**src/rtl/vote_pkg.sv**
```systemverilog
// Shared types and constants for the vote controller: state encoding, candidate
// count, counter/ballot widths and small button-decoding helpers.
package vote_pkg;

    localparam int NUM_CAND  = 4;
    localparam int CNT_W_DEF = 8;
    localparam int BALLOT_W  = 16;

    typedef enum logic [2:0] {
        ST_IDLE,
        ST_OPEN,
        ST_BALLOT,
        ST_CAST,
        ST_CLOSED,
        ST_TALLY,
        ST_RESULT
    } state_t;

    function automatic logic [2:0] btn_count(input logic [NUM_CAND-1:0] b);
        logic [2:0] n;
        n = '0;
        for (int i = 0; i < NUM_CAND; i++) begin
            n = n + 3'(b[i]);
        end
        return n;
    endfunction

    // Only meaningful when exactly one bit is set.
    function automatic logic [1:0] onehot_index(input logic [NUM_CAND-1:0] b);
        logic [1:0] r;
        r = '0;
        for (int i = 0; i < NUM_CAND; i++) begin
            if (b[i]) begin
                r = 2'(i);
            end
        end
        return r;
    endfunction

endpackage

```
**src/rtl/vote_controller_if.sv**
```systemverilog
// Poll/ballot bus between the voting panel (master) and the vote controller (slave).
interface vote_controller_if
    import vote_pkg::*;
#(
    parameter int CNT_W = CNT_W_DEF
) ();

    logic                      open_poll;
    logic                      close_poll;
    logic                      voter_auth;
    logic [NUM_CAND-1:0]       btn;
    logic [NUM_CAND*CNT_W-1:0] count_in;
    logic [NUM_CAND-1:0]       vv;
    logic                      mode;
    logic                      ballot_ready;
    logic                      reject;
    logic [BALLOT_W-1:0]       ballots;
    logic [1:0]                winner;
    logic                      tie;
    logic                      result_valid;

    modport master (
        output open_poll, close_poll, voter_auth, btn, count_in,
        input  vv, mode, ballot_ready, reject, ballots, winner, tie, result_valid
    );

    modport slave (
        input  open_poll, close_poll, voter_auth, btn, count_in,
        output vv, mode, ballot_ready, reject, ballots, winner, tie, result_valid
    );

endinterface

```
**src/rtl/vote_tally.sv**
```systemverilog
// Sequential max/tie scanner: after a start pulse, visits one candidate per cycle
// and pulses done with the leading index and tie flag after the last one.
module vote_tally
    import vote_pkg::*;
#(
    parameter int CNT_W = CNT_W_DEF
) (
    input  logic                      clock,
    input  logic                      reset,
    input  logic                      start,
    input  logic [NUM_CAND*CNT_W-1:0] count_in,
    output logic                      done,
    output logic [1:0]                winner,
    output logic                      tie
);

    logic [CNT_W-1:0] cand [NUM_CAND];
    logic [CNT_W-1:0] cur;
    logic             busy_reg;
    logic [1:0]       idx_reg;
    logic [CNT_W-1:0] max_reg;
    logic [1:0]       winner_reg;
    logic             tie_reg;
    logic             done_reg;

    for (genvar gi = 0; gi < NUM_CAND; gi++) begin : g_cand
        assign cand[gi] = count_in[gi*CNT_W +: CNT_W];
    end

    assign cur = cand[idx_reg];

    always_ff @(posedge clock) begin
        if (!reset) begin
            busy_reg   <= 1'b0;
            idx_reg    <= '0;
            max_reg    <= '0;
            winner_reg <= '0;
            tie_reg    <= 1'b0;
            done_reg   <= 1'b0;
        end else begin
            done_reg <= 1'b0;
            if (start) begin
                busy_reg <= 1'b1;
                idx_reg  <= '0;
            end else if (busy_reg) begin
                // Lower index keeps the lead on equality; a later strict max clears tie.
                if (idx_reg == 2'd0) begin
                    max_reg    <= cur;
                    winner_reg <= 2'd0;
                    tie_reg    <= 1'b0;
                end else if (cur > max_reg) begin
                    max_reg    <= cur;
                    winner_reg <= idx_reg;
                    tie_reg    <= 1'b0;
                end else if (cur == max_reg) begin
                    tie_reg <= 1'b1;
                end
                if (idx_reg == 2'(NUM_CAND-1)) begin
                    busy_reg <= 1'b0;
                    done_reg <= 1'b1;
                end
                idx_reg <= idx_reg + 2'd1;
            end
        end
    end

    assign done   = done_reg;
    assign winner = winner_reg;
    assign tie    = tie_reg;

endmodule

```
**src/rtl/vote_controller.sv**
```systemverilog
// Voting session FSM: poll open/close, ballot validation with counter saturation
// guard, and tally/result hand-off. Optional ballot timeout under VOTE_TIMEOUT_EN.
module vote_controller
    import vote_pkg::*;
#(
    parameter int CNT_W          = CNT_W_DEF,
    parameter int TIMEOUT_CYCLES = 255
) (
    input  logic              clock,
    input  logic              reset,
    vote_controller_if.slave  bus
);

    state_t               state_reg;
    logic [NUM_CAND-1:0]  vv_reg;
    logic                 mode_reg;
    logic                 ready_reg;
    logic                 reject_reg;
    logic [BALLOT_W-1:0]  ballots_reg;
    logic [1:0]           winner_reg;
    logic                 tie_reg;
    logic                 rv_reg;

    logic [CNT_W-1:0]     cand [NUM_CAND];
    logic [2:0]           btn_n;
    logic [1:0]           sel_idx;
    logic                 sel_full;
    logic                 timeout;
    logic                 tally_start;
    logic                 tally_done;
    logic [1:0]           tally_winner;
    logic                 tally_tie;

    for (genvar gi = 0; gi < NUM_CAND; gi++) begin : g_cand
        assign cand[gi] = bus.count_in[gi*CNT_W +: CNT_W];
    end

    assign btn_n       = btn_count(bus.btn);
    assign sel_idx     = onehot_index(bus.btn);
    assign sel_full    = (cand[sel_idx] == {CNT_W{1'b1}});
    assign tally_start = (state_reg == ST_CLOSED);

`ifdef VOTE_TIMEOUT_EN
    localparam int TMR_W = $clog2(TIMEOUT_CYCLES + 1);
    logic [TMR_W-1:0] timer_reg;

    // Counts cycles spent in BALLOT; cleared whenever the FSM is elsewhere.
    always_ff @(posedge clock) begin
        if (!reset || state_reg != ST_BALLOT) begin
            timer_reg <= '0;
        end else begin
            timer_reg <= timer_reg + 1'b1;
        end
    end

    assign timeout = (state_reg == ST_BALLOT) && (timer_reg == TMR_W'(TIMEOUT_CYCLES - 1));
`else
    assign timeout = 1'b0;
`endif

    vote_tally #(.CNT_W(CNT_W)) u_tally (
        .clock    (clock),
        .reset    (reset),
        .start    (tally_start),
        .count_in (bus.count_in),
        .done     (tally_done),
        .winner   (tally_winner),
        .tie      (tally_tie)
    );

    always_ff @(posedge clock) begin
        if (!reset) begin
            state_reg   <= ST_IDLE;
            vv_reg      <= '0;
            mode_reg    <= 1'b1;
            ready_reg   <= 1'b0;
            reject_reg  <= 1'b0;
            ballots_reg <= '0;
            winner_reg  <= '0;
            tie_reg     <= 1'b0;
            rv_reg      <= 1'b0;
        end else begin
            vv_reg     <= '0;
            reject_reg <= 1'b0;
            case (state_reg)
                ST_IDLE: begin
                    if (bus.open_poll) begin
                        state_reg   <= ST_OPEN;
                        mode_reg    <= 1'b0;
                        ballots_reg <= '0;
                    end
                end
                ST_OPEN: begin
                    if (bus.close_poll) begin
                        state_reg <= ST_CLOSED;
                        mode_reg  <= 1'b1;
                    end else if (bus.voter_auth) begin
                        state_reg <= ST_BALLOT;
                        ready_reg <= 1'b1;
                    end
                end
                ST_BALLOT: begin
                    // close_poll is not looked at here; OPEN picks it up afterwards.
                    if (btn_n == 3'd1) begin
                        ready_reg <= 1'b0;
                        if (sel_full) begin
                            reject_reg <= 1'b1;
                            state_reg  <= ST_OPEN;
                        end else begin
                            vv_reg    <= bus.btn;
                            state_reg <= ST_CAST;
                            if (ballots_reg != {BALLOT_W{1'b1}}) begin
                                ballots_reg <= ballots_reg + 1'b1;
                            end
                        end
                    end else if (btn_n > 3'd1) begin
                        reject_reg <= 1'b1;
                    end else if (timeout) begin
                        reject_reg <= 1'b1;
                        ready_reg  <= 1'b0;
                        state_reg  <= ST_OPEN;
                    end
                end
                ST_CAST: begin
                    state_reg <= ST_OPEN;
                end
                ST_CLOSED: begin
                    state_reg <= ST_TALLY;
                end
                ST_TALLY: begin
                    if (tally_done) begin
                        state_reg  <= ST_RESULT;
                        winner_reg <= tally_winner;
                        tie_reg    <= tally_tie;
                        rv_reg     <= 1'b1;
                    end
                end
                ST_RESULT: begin
                    if (bus.open_poll) begin
                        state_reg   <= ST_OPEN;
                        mode_reg    <= 1'b0;
                        ballots_reg <= '0;
                        rv_reg      <= 1'b0;
                    end
                end
                default: begin
                    state_reg <= ST_IDLE;
                    mode_reg  <= 1'b1;
                    ready_reg <= 1'b0;
                    rv_reg    <= 1'b0;
                end
            endcase
        end
    end

    assign bus.vv           = vv_reg;
    assign bus.mode         = mode_reg;
    assign bus.ballot_ready = ready_reg;
    assign bus.reject       = reject_reg;
    assign bus.ballots      = ballots_reg;
    assign bus.winner       = winner_reg;
    assign bus.tie          = tie_reg;
    assign bus.result_valid = rv_reg;

endmodule

```
**src/flat_wrapper.sv**
```systemverilog
// flat-port wrapper written by rule: the top's interface ports become plain ports
module vote_controller_flat import vote_pkg::*;
#(
    parameter int CNT_W          = CNT_W_DEF,
    parameter int TIMEOUT_CYCLES = 255
)
  (clock, reset, bus_open_poll, bus_close_poll, bus_voter_auth, bus_btn, bus_count_in, bus_vv, bus_mode, bus_ballot_ready, bus_reject, bus_ballots, bus_winner, bus_tie, bus_result_valid);
  vote_controller_if #(.CNT_W(CNT_W)) bus_i ();
  input  logic clock;
  input  logic reset;
  input wire logic [$bits(bus_i.open_poll)-1:0] bus_open_poll;
  input wire logic [$bits(bus_i.close_poll)-1:0] bus_close_poll;
  input wire logic [$bits(bus_i.voter_auth)-1:0] bus_voter_auth;
  input wire logic [$bits(bus_i.btn)-1:0] bus_btn;
  input wire logic [$bits(bus_i.count_in)-1:0] bus_count_in;
  output wire logic [$bits(bus_i.vv)-1:0] bus_vv;
  output wire logic [$bits(bus_i.mode)-1:0] bus_mode;
  output wire logic [$bits(bus_i.ballot_ready)-1:0] bus_ballot_ready;
  output wire logic [$bits(bus_i.reject)-1:0] bus_reject;
  output wire logic [$bits(bus_i.ballots)-1:0] bus_ballots;
  output wire logic [$bits(bus_i.winner)-1:0] bus_winner;
  output wire logic [$bits(bus_i.tie)-1:0] bus_tie;
  output wire logic [$bits(bus_i.result_valid)-1:0] bus_result_valid;
  assign bus_i.open_poll = bus_open_poll;
  assign bus_i.close_poll = bus_close_poll;
  assign bus_i.voter_auth = bus_voter_auth;
  assign bus_i.btn = bus_btn;
  assign bus_i.count_in = bus_count_in;
  assign bus_vv = bus_i.vv;
  assign bus_mode = bus_i.mode;
  assign bus_ballot_ready = bus_i.ballot_ready;
  assign bus_reject = bus_i.reject;
  assign bus_ballots = bus_i.ballots;
  assign bus_winner = bus_i.winner;
  assign bus_tie = bus_i.tie;
  assign bus_result_valid = bus_i.result_valid;
  vote_controller #(.CNT_W(CNT_W), .TIMEOUT_CYCLES(TIMEOUT_CYCLES)) u_core (.clock(clock), .reset(reset), .bus(bus_i));
endmodule
```
**config.mk**
```make
export PLATFORM = ihp-sg13g2
export DESIGN_NAME = vote_controller_flat
export DESIGN_NICKNAME = d
export VERILOG_FILES = /design/src/rtl/vote_pkg.sv /design/src/rtl/vote_controller_if.sv /design/src/rtl/vote_tally.sv /design/src/rtl/vote_controller.sv /design/src/flat_wrapper.sv
export SDC_FILE = /design/constraint.sdc
export NUM_CORES = 1
export LEC_CHECK = 0
export BUFFER_PORTS_ARGS = -buffer_cell sg13g2_buf_4
export CORE_ASPECT_RATIO = 1.1
export CORE_MARGIN = 20
export CORE_UTILIZATION = 51
export CTS_CLUSTER_SIZE = 8
export DETAILED_ROUTE_END_ITERATION = 16
export HOLD_SLACK_MARGIN = 0.03
export PLACE_DENSITY = 0.8
export SLEW_MARGIN = 10
export SYNTH_ARGS = -nofsm -noshare
export SYNTH_HDL_FRONTEND = slang
export SYNTH_SLANG_ARGS = --single-unit
```
**constraint.sdc**
```tcl
create_clock -name clock -period 1.6 [get_ports clock]
set_input_delay 0.08 -clock clock [delete_from_list [all_inputs] [get_ports clock]]
set_output_delay 0.08 -clock clock [all_outputs]
set_load 0.01 [all_outputs]
```
# Word level (Yosys, flattened, before mapping)
# Index checks and enable logic that the tools add are counted.
[totals]
elab_cells = 120
output_inout_bits = 27
regBits = 45
[classes]
order_cmp = 4
n_reduce_logical = 21
addsub = 5
bitwise = 10
mux = 44
eq_ne = 21
[ops]
columns = ["operator", "count"]
rows = [
  ["two-way mux 16 bit", 4],
  ["two-way mux 8 bit", 6],
  ["binary-select mux 8 bit (select 2 bit)", 2],
  ["one-hot mux 16 bit (2 select lines)", 1],
  ["one-hot mux 3 bit (6 select lines)", 1],
  ["two-way mux 1 bit", 17],
  ["adder 16 x 1 -> 16 bit, second input constant", 1],
  ["!= test 16 bit, second input constant", 1],
  ["two-way mux 3 bit", 5],
  ["!= test 2 bit, second input constant", 6],
  ["AND reduction 3 bit", 4],
  ["two-way mux 2 bit", 5],
  ["OR reduction 5 bit", 2],
  ["equality test 3 bit, second input constant", 3],
  ["one-hot mux 1 bit (3 select lines)", 3],
  ["equality test 8 bit", 1],
  ["equality test 8 bit, second input constant", 1],
  ["> comparator 8 bit", 1],
  ["inverter 1 bit", 8],
  ["AND reduction 4 bit", 2],
  ["OR reduction 4 bit", 2],
  ["adder 3 x 1 -> 3 bit", 2],
  ["equality test 3 x 1 -> 1 bit, second input constant", 2],
  ["equality test 3 x 2 -> 1 bit, second input constant", 2],
  ["16 further kinds", 23],
]

# Logic depth before layout (Yosys ltp)
# Gate-level depths: netlist of run 1.
[depth]
word_depth = 11
ltp_mapped = 9
depth_no_buf = 7

# Hierarchy
# From an unflattened synthesis of run 1, not the netlist that was laid out.
[hier_totals]
cells_unflattened = 370
area_unflattened_um2 = 5625.9
[modules_own_cells]
columns = ["module", "cells_each", "area_each_um2", "seq_area_each_um2", "instances"]
rows = [
  ["vote_controller", 246, 3408.8, 1469.7, 1],
  ["vote_tally", 124, 2217.2, 734.8, 1],
]

# Worst setup path before layout of run 1
# Ideal clock, no wire load.
[synth_path]
path_kind = "reg-to-reg"
start = "register u_core.u_tally.idx_reg[1]"
end = "register u_core.u_tally.max_reg[1]"
synth_period_minus_slack_ps = 1583
setup_time_ps = 126
t_arrival_ps = 1457
path_stages_with_launch = 10
path_slack_ps = 17
required_time_ps = 1474
cell_sequence = "dfrbpq_1 buf_8 mux4_1 xnor2_1 or4_1 nor4_2 a21oi_2 buf_2 a21o_1 a21oi_1"
[synth_via]
elab_chain_cells = 7
elab_cells_between_ends = 10
classes_between = "order compare: 1; mux: 5; bitwise: 1; reduce/logical: 3"
[synth_lines]
columns = ["element", "line_no", "rtl"]
rows = [
  ["start: declaration", "vote_tally.sv:20", "logic [1:0] idx_reg;"],
  ["start signal: assignment", "vote_tally.sv:62", "idx_reg <= idx_reg + 2'd1;"],
  ["inverter 2 -> 3 bit (not written as such)", "vote_tally.sv:30", "assign cur = cand[idx_reg];"],
  ["binary-select mux 8 bit (select 2 bit)", "vote_tally.sv:30", ""],
  ["two-way mux 8 bit (not written as such) (2 in a row)", "vote_tally.sv:30", ""],
  ["> comparator 8 bit", "vote_tally.sv:51", "end else if (cur > max_reg) begin"],
  ["nonzero test 2 bit (no source line)", "--", ""],
  ["AND reduction 3 bit (no source line)", "--", ""],
  ["end signal: assignment", "vote_tally.sv:48", "max_reg <= cur;"],
  ["end signal: assignment", "vote_tally.sv:52", "max_reg <= cur;"],
  ["end: declaration", "vote_tally.sv:21", "logic [CNT_W-1:0] max_reg;"],
]
# Several ways; a longest one is shown, not always the timed one. The select of a mux whose other input is x is not followed.
# A chain may end at the register's enable or synchronous reset.

# Final worst setup path of run 1
[layout_path]
start = "register u_core.u_tally.idx_reg[1]"
end = "register u_core.u_tally.max_reg[5]"
# The elaborated chain is that of the path after synthesis.

==> flow_metrics.py, run 1 <==
metrics = {
    "synth": {
        "yosysTopAreaCell": "dfrbpq_1",
        "yosysTopAreaCellShare_pct": 40.1,
        "seq_area_frac_synth_pct": 40.1,
        "synth.distinct_cells": 33,
        "ys_warn_count": 1,
        "yosys-top-cells-count": "dfrbpq_1 (45), o21ai_1 (42), nand2_1 (37), nor2_1 (37), a21oi_1 (26)",
        "synth_cells": 373,
        "syn_area_per_cell_um2": 14.7,
        "synthFlopType": "dfrbpq_1",
        "yosysMostFrequentCell": "dfrbpq_1",
        "ys_top_cells_by_area": "dfrbpq_1 (40%), o21ai_1 (6.9%), mux4_1 (5.5%)",
        "syn-cell-area_um2": 5500,
        "synth-seq-cells": 45,
    },
    "die": {
        "row_count": 28,
        "initial_core_util_pct": 52.8,
        "nWellTaps": 0,
        "core_area_um2": 10400,
        "die_y_um": 149,
        "die_area_um2": 20700,
        "ioPinCount": 68,
        "die_w_um": 139,
    },
    "cts": {
        "cts.sinks": 45,
        "cts_buffer_depth": 2,
        "cts_root_buf": "buf_4",
        "clkTransAtPathRegs_ps": 50,
        "cts_tree": "built",
        "htree_levels": 3,
        "cts-buffers-inserted": 9,
        "insertion_delay_ps": 230,
    },
    "place": {
        "placed_area_um2": 6970,
        "place_congestion": 0.518,
        "post-dp-hpwl_um": 10100,
        "portBuffers": 67,
        "dp_cells": 513,
    },
    "critical_path": {
        "cp-end-kind": "flip-flop",
        "critPathLaunch": "u_core.u_tally.idx_reg[1]",
        "crit_path_end": "u_core.u_tally.max_reg[5]",
        "reg2reg_depth": 9,
        "arrival_ps": 1750,
        "reg2reg_to": "u_core.u_tally.max_reg[5]",
        "r2r-start": "u_core.u_tally.idx_reg[1]",
        "cp-start-kind": "flip-flop",
        "crit_path_max_fanout": 8,
        "path_class": "reg2reg",
        "reg2reg_setup_slack_ps": -40,
        "crit_required_ps": 1700,
    },
    "sta": {
        "fin_crit_ps": 1640,
        "maxSlewViolCount": 0,
        "tightest_slew_ps": 366,
        "clock.fmax_ghz": 0.609,
        "relSlewSlack_pct": 85.4,
        "drv_fanout": 0,
        "setup_violations": 9,
        "rsz0062_at_grt": "yes",
        "fin_skew_ps": 5.48,
        "timing.final.crit_share_pct": 103,
        "hold_viol": 0,
        "timing.final.ws_setup_ps": -43.1,
    },
    "pwr": {
        "p_leak_nw": 235,
        "peakVddDrop_uv": 4200,
        "cellPowerDensity_nw_per_um2": 346,
    },
    "worst_hold_path": {
        "min_path_type": "in2reg",
    },
    "drt": {
        "firstDrtPassIters": 5,
        "routed_wl_um": 12400,
        "wl_per_cell_um": 23.1,
        "final_antenna_net_count": 0,
        "vias_per_cell": 5.90,
        "vias": 3186,
        "drt_iter0_drc": 228,
        "drc": 0,
    },
    "global_route": {
        "grt_antenna_before_repair": 0,
        "grt_first_pass_wirelength_um": 20000,
        "first_global_vias": 3086,
        "overflow": 0,
        "grt_use_total_pct": 8.45,
        "grt_max_degree": 9,
    },
    "layout": {
        "final_layout_size_suffix_gt1_share_pct": 19.3,
        "num_antenna_cells": 0,
        "fin_cells": 540,
        "nNetsFinal": 580,
        "n_fill_cell": 512,
        "area_growth_pct": 34.3,
        "final_area_um2": 7380,
        "largest_register_ff_count": 16,
    },
    "run_status": {
        "failed_checks": "setup timing",
        "status": "finished with violations",
    },
    "run": {
        "maxCapViolCount": 0,
    },
}
-- metal layers --
layer	vias to the layer above	wire length (um)	global-route usage, %
Metal2	1389	7530	26.0
Metal1	1650	-	-
Metal4	0	788	0.460
Metal3	147	4130	9.74
Metal5	-	0	0
-- cells in the final DEF, fill, tap and decap left out, drive strengths merged, types with 12 or more instances in the layout --
cell type,netlist,layout
and2,13,13
nor2,37,37
nand2,37,37
nand3,12,12
a21o,22,22
buf,20,136
nand2b,12,12
inv,22,25
dfrbpq,45,45
o21ai,42,42
tiehi,1,45
nand4,16,16
nor3,19,19
a21oi,28,28
-- worst min path at each step --
stage,from,endpoint,slack [ps],cells past startpoint
final,bus_open_poll,u_core.state_reg[0],110,3
after global routing,bus_open_poll,u_core.state_reg[0],80,3
after CTS,bus_open_poll,u_core.state_reg[0],90,3
after detailed placement,bus_btn[1],u_core.bus.vv[1],260,2
after global placement,bus_btn[1],u_core.bus.vv[1],250,2
after floorplan,bus_btn[0],u_core.bus.vv[0],170,1
-- layout make-up --
type / count / area (um2) / area share, %
clock buffer: 9 / 131 / 1.77
clock inverter: 3 / 16.3 / 0.221
inverter: 22 / 120 / 1.62
multi-input combinational: 285 / 3010 / 40.8
sequential: 45 / 2210 / 29.9
tie: 45 / 327 / 4.43
timing repair buffer: 131 / 1570 / 21.2
-- stage by stage --
stage          hold slack (ps)  util, %  TNS [ps]  total power, mW  worst slack [ps]
2_1_floorplan              167        -         0             1.91              16.7
3_3_place_gp               253     66.9         0             2.07              23.3
3_5_place_dp               256     66.9      -271             2.08             -62.3
4_1_cts                   93.0     69.8         0             2.55              3.26
5_1_grt                   81.4     70.9     -1170             2.66              -144
6_report                   106     70.9      -252             2.56             -43.1
-- cell families (layout without fill, tap and decap cells) --
kind of cell / Yosys count / in the layout / share of synthesized area (%)
AO/OA/AOI/OAI: 99 / 99 / 18.5
XOR/XNOR: 5 / 5 / 1.32
buffers and inverters: 42 / 165 / 6.04
flip-flops: 45 / 45 / 40.1
multiplexers: 10 / 10 / 6.21
other: 1 / 45 / 0.132
AND/OR/NAND/NOR: 171 / 171 / 27.7
-- where the power goes --
part | switching [mW] | internal (mW)
clock network | 0.247 | 0.212
registers | 0.0269 | 1.58
logic | 0.262 | 0.228
total | 0.535 | 2.02
-- worst max-delay path, stage by stage (launching register included) --
cell	delay, ps
dfrbpq_2	230
buf_2	100
mux4_1	250
xnor2_1	100
or4_1	230
o21ai_1	190
buf_4	180
buf_8	80
nand3_1	90
a21oi_2	70
-- what timing repair did --
item,CTS,global route
resized for setup,7,13
setup buffers,7,4
hold buffers,4,0
endpoints found under the setup margin,10,23
endpoints found under the hold margin,4,0
cloned,0,0
pin swaps,7,11
No activity file was read; power rests on OpenSTA's default activity.
==> run 2, diff against run 1 <==
Settings changed: CORE_UTILIZATION 51 to 45, PLACE_DENSITY 0.8 to 0.72.
==> flow_metrics.py, run 2 (same netlist as run 1, synthesis figures left out) <==
metrics = {
    "run_status": {
        "status": "finished clean",
    },
    "sta": {
        "setup_violations": 0,
        "hold_slack_ps": 45.2,
        "fin_crit_ps": 1590,
        "tightest_slew_ps": 448,
        "clock.fmax_ghz": 0.628,
        "hold_viol": 0,
        "fin_skew_ps": 7.77,
        "setup_tns_ps": 0,
        "maxSlewViolCount": 0,
        "drv_fanout": 0,
        "relSlewSlack_pct": 82.1,
        "timing.final.crit_share_pct": 99.5,
        "rsz0062_at_grt": "yes",
    },
    "critical_path": {
        "cp-start-kind": "flip-flop",
        "r2r-start": "u_core.u_tally.idx_reg[1]",
        "crit_required_ps": 1720,
        "critPathLaunch": "u_core.u_tally.idx_reg[1]",
        "cpMostUsedCell": "buf_2",
        "max_stage_delay_ps": 220,
        "path_class": "reg2reg",
        "path_buf_inv": 4,
        "slowest_stage": "dfrbpq_2",
        "crit_path_max_fanout": 7,
        "cp-end-kind": "flip-flop",
        "arrival_ps": 1710,
        "crit_family": "buffers and inverters",
        "cp_cell_sequence": "buf_8 -> mux4_1 -> buf_1 -> and2_1 -> a21o_1 -> a221oi_1 -> o21ai_1 -> buf_2 -> buf_2 -> nand3_1 -> a21oi_2",
    },
    "pwr": {
        "internal-power_mw": 2.02,
        "cellPowerDensity_nw_per_um2": 349,
        "power.share.switching_pct": 21.7,
        "p_leak_nw": 298,
        "combPwrFrac_pct": 19.2,
        "power_frac_clock_pct": 18.7,
        "power_frac_seq_pct": 62.1,
        "peakVddDrop_uv": 5350,
        "power_mw": 2.58,
        "p_switching_mw": 0.559,
    },
    "drt": {
        "wirelength_metal2_um": 7710,
        "wl_metal3_um": 4520,
        "final_antenna_net_count": 0,
        "vias": 3241,
        "drt_iter0_drc": 198,
        "dr_wl_metal4_um": 630,
        "routed_wl_um": 12900,
        "wl_per_cell_um": 23.4,
        "drc": 0,
        "maxUsedRoutingLayer": "Metal5",
        "firstDrtPassIters": 4,
        "vias_per_cell": 5.89,
    },
    "layout": {
        "layout_commonest_cell": "buf_4",
        "num_antenna_cells": 0,
        "largest_register_ff_count": 16,
        "final_core_util_pct": 64.1,
        "nNetsFinal": 590,
        "fin_cells": 550,
        "area_growth_pct": 34.4,
        "final_layout_size_suffix_gt1_share_pct": 18.4,
        "layout_common_cells": "buf_4 (79), buf_1 (57), tiehi (45), dfrbpq_1 (43), o21ai_1 (42)",
    },
    "place": {
        "post-dp-hpwl_um": 10400,
        "portBuffers": 67,
        "dp_cells": 519,
        "place_congestion": 0.488,
    },
    "die": {
        "row_count": 29,
        "ioPinCount": 68,
        "die_area_um2": 22700,
        "core_area_um2": 11500,
        "die_y_um": 156,
        "die_w_um": 145,
        "initial_core_util_pct": 47.7,
        "nWellTaps": 0,
    },
    "cts": {
        "cts.sinks": 45,
        "cts_buffer_depth": 2,
        "cts-buffers-inserted": 9,
        "cts_root_buf": "buf_4",
        "cts_tree": "built",
        "clkTransAtPathRegs_ps": 50,
        "insertion_delay_ps": 230,
        "htree_levels": 3,
    },
    "global_route": {
        "grt_use_total_pct": 7.73,
        "first_global_vias": 3135,
        "overflow": 0,
        "grt_max_degree": 9,
        "grt_antenna_before_repair": 0,
        "grt_first_pass_wirelength_um": 20100,
    },
    "run": {
        "maxCapViolCount": 0,
    },
    "worst_hold_path": {
        "min_path_type": "in2reg",
        "hold_start": "bus_btn[3]",
    },
}
-- run 2: changes by cell type in the layout (fill, tap and decap cells not counted), moves of 2 or more --
cell	change
buf_1	+8
buf_2	+5
buf_8	-2
nor2_1	+2
nor2_2	-2
-- run 2: layout make-up --
cell class,instances,area [um2]
clock buffer,9,131
clock inverter,3,16.3
fill,618,4140
inverter,22,120
multi-input combinational,285,2980
sequential,45,2210
tie,45,327
timing repair buffer,141,1610
-- run 2: worst paths after layout --
| check | end | slack (ps) | cells after the start |
|---|---|---|---|
| worst max-delay path | u_core.u_tally.max_reg[7] | 8 | 11 |
| worst min-delay path | u_core.bus.vv[3] | 50 | 3 |
| worst max register to register | u_core.u_tally.max_reg[7] | 8 | 11 |
| worst min register to register | u_core.bus.tie | 300 | 2 |
-- run 2: metrics by stage --
stage	worst slack [ps]	instance area, um2
after detailed placement	-66.4	7000
after global placement	-5.20	7000
after floorplan	16.7	5820
after CTS	1.41	7220
final	8.22	7390
after global routing	-82.5	7390
-- run 2: timing repair --
action / in CTS / in global routing
hold endpoints to repair: 3 / 0
resized for setup: 2 / 13
pin swaps: 1 / 20
setup endpoints to repair: 11 / 26
setup buffers: 2 / 16
hold buffers: 3 / 0
-- run 2: tightest hold or removal path, delay by kind of cell --
kind	cells	cell delay [ps]
AND/OR/NAND/NOR	1	50
buffers and inverters	2	110
-- run 2: power by group through the flow --
| stage | Clock [mW] | Sequential (mW) | Combinational, mW |
|---|---|---|---|
| after global placement | 0 | 1.62 | 0.454 |
| after detailed placement | 0 | 1.62 | 0.464 |
| final | 0.482 | 1.60 | 0.495 |
| after floorplan | 0 | 1.62 | 0.284 |
| after CTS | 0.502 | 1.60 | 0.473 |
| after global routing | 0.543 | 1.60 | 0.540 |
-- run 2: layer usage --
layer / vias to the layer above / GRT usage (%)
Metal2: 1454 / 22.6
Metal5: - / 0
Metal3: 117 / 9.86
Metal4: 2 / 0.311
Metal1: 1668 / -
==> run 3, diff against run 2 <==
Settings changed: PLACE_DENSITY 0.72 to 0.7.
Clock period 1.6 ns to 1.4 ns, I/O delays scaled along.
==> flow_metrics.py, run 3 (same netlist as run 1, synthesis figures left out) <==
metrics = {
    "critical_path": {
        "cp-start-kind": "flip-flop",
        "r2r-start": "u_core.u_tally.idx_reg[1]",
        "critPathLaunch": "u_core.u_tally.idx_reg[1]",
        "crit_required_ps": 1510,
        "crit_path_max_fanout": 5,
        "cp-end-kind": "flip-flop",
        "path_class": "reg2reg",
        "arrival_ps": 1770,
    },
    "layout": {
        "largest_register_ff_count": 16,
        "final_area_um2": 7810,
        "nNetsFinal": 611,
        "num_antenna_cells": 0,
        "fin_cells": 575,
        "final_layout_size_suffix_gt1_share_pct": 21.7,
        "area_growth_pct": 42.1,
        "layout_commonest_cell": "buf_4",
        "layout_common_cells": "buf_4 (77), buf_1 (74), tiehi (45), o21ai_1 (42), dfrbpq_1 (42)",
    },
    "place": {
        "dp_cells": 540,
        "dp_slack_ps": -232,
        "place_congestion": 0.508,
        "post-dp-hpwl_um": 10300,
        "placed_area_um2": 7280,
        "portBuffers": 67,
    },
    "sta": {
        "maxSlewViolCount": 0,
        "drv_fanout": 0,
        "rsz0062_at_grt": "yes",
        "hold_slack_ps": 51.9,
        "clock.fmax_ghz": 0.600,
        "tightest_slew_ps": 378,
        "fin_crit_ps": 1670,
        "timing.final.ws_setup_ps": -265,
        "fin_skew_ps": 6.63,
        "relSlewSlack_pct": 84.9,
        "hold_viol": 0,
        "timing.final.crit_share_pct": 119,
        "setup_violations": 26,
    },
    "global_route": {
        "grt_max_degree": 9,
        "overflow": 0,
        "grt_use_total_pct": 7.88,
        "grt_first_pass_wirelength_um": 20300,
        "first_global_vias": 3270,
        "grt_antenna_before_repair": 0,
    },
    "pwr": {
        "p_switching_mw": 0.645,
        "combPwrFrac_pct": 20.8,
        "p_leak_nw": 273,
        "cellPowerDensity_nw_per_um2": 388,
        "power_mw": 3.03,
        "peakVddDrop_uv": 3210,
        "power_frac_seq_pct": 60.2,
        "power.share.switching_pct": 21.3,
        "power_frac_clock_pct": 19.1,
        "internal-power_mw": 2.39,
    },
    "cts": {
        "htree_levels": 3,
        "cts_tree": "built",
        "cts-buffers-inserted": 9,
        "clkTransAtPathRegs_ps": 50,
        "cts_root_buf": "buf_4",
        "cts.sinks": 45,
        "cts_buffer_depth": 2,
        "insertion_delay_ps": 230,
    },
    "drt": {
        "routed_wl_um": 13100,
        "vias_per_cell": 5.65,
        "wl_per_cell_um": 22.8,
        "drc": 0,
        "drt_iter0_drc": 185,
        "final_antenna_net_count": 0,
        "firstDrtPassIters": 5,
        "vias": 3250,
    },
    "die": {
        "ioPinCount": 68,
        "die_w_um": 145,
        "core_area_um2": 11500,
        "row_count": 29,
        "die_area_um2": 22700,
        "nWellTaps": 0,
        "die_y_um": 156,
        "initial_core_util_pct": 47.7,
    },
    "run": {
        "maxCapViolCount": 0,
    },
    "run_status": {
        "failed_checks": "setup timing",
        "status": "finished with violations",
    },
    "worst_hold_path": {
        "min_path_type": "in2reg",
        "hold_start": "reset",
    },
}
run 3: changes by cell type in the layout (fill, tap and decap cells not counted), moves of 5 or more:
cell    delta
buf_1     +17
buf_8     +10
nor2_1     -8
nor2_2     +8
nor3_1     -5
nor3_2     +5
run 3: what timing repair did:
action	in CTS	in global routing
endpoints found under the setup margin	21	26
endpoints found under the hold margin	5	0
setup buffers	9	8
hold buffers	5	0
pin swaps	23	21
resized for setup	12	10
run 3: worst max-delay path, cell delays in order, from the launching register on:
cell      delay, ps
dfrbpq_2        230
buf_1           100
mux4_1          270
xnor2_1         110
or4_1           190
nor4_2          180
a21oi_2         150
buf_2           120
a21o_1          120
a21oi_2          60
run 3: area by class of cell:
cell class	count	area (um2)
fill	627	3710
multi-input combinational	285	3060
sequential	45	2210
timing repair buffer	162	1920
tie	45	327
clock buffer	13	160
inverter	22	120
clock inverter	3	16.3
run 3: final timing paths:
kind / endpoint / slack (ps) / cells past startpoint
max: u_core.u_tally.max_reg[6] / -270 / 9
min: u_core.bus.result_valid / 50 / 3
max reg2reg: u_core.u_tally.max_reg[6] / -270 / 9
min reg2reg: u_core.bus.winner[1] / 300 / 2
run 3: power by group through the flow:
| stage | registers, mW | logic [mW] | clock network [mW] |
|---|---|---|---|
| 2_1_floorplan | 1.86 | 0.345 | 0 |
| 3_3_place_gp | 1.85 | 0.565 | 0 |
| 3_5_place_dp | 1.85 | 0.570 | 0 |
| 4_1_cts | 1.82 | 0.608 | 0.595 |
| 5_1_grt | 1.83 | 0.689 | 0.648 |
| 6_report | 1.83 | 0.630 | 0.579 |
run 3: layer usage:
layer	routed length (um)	share of wire [%]	GRT usage, %	vias up
Metal2	7630	58	22.2	1439
Metal3	4850	37	10.6	96
Metal4	624	4.8	0.393	0
Metal1	-	-	-	1715
Metal5	0	0	0	-
run 3: per-stage QoR:
step           setup TNS, ps  utilization (%)
5_1_grt                -5560             67.8
3_5_place_dp           -2410             63.2
3_3_place_gp           -1470             63.2
2_1_floorplan          -1600                -
4_1_cts                -1710             66.7
6_report               -3230             67.8
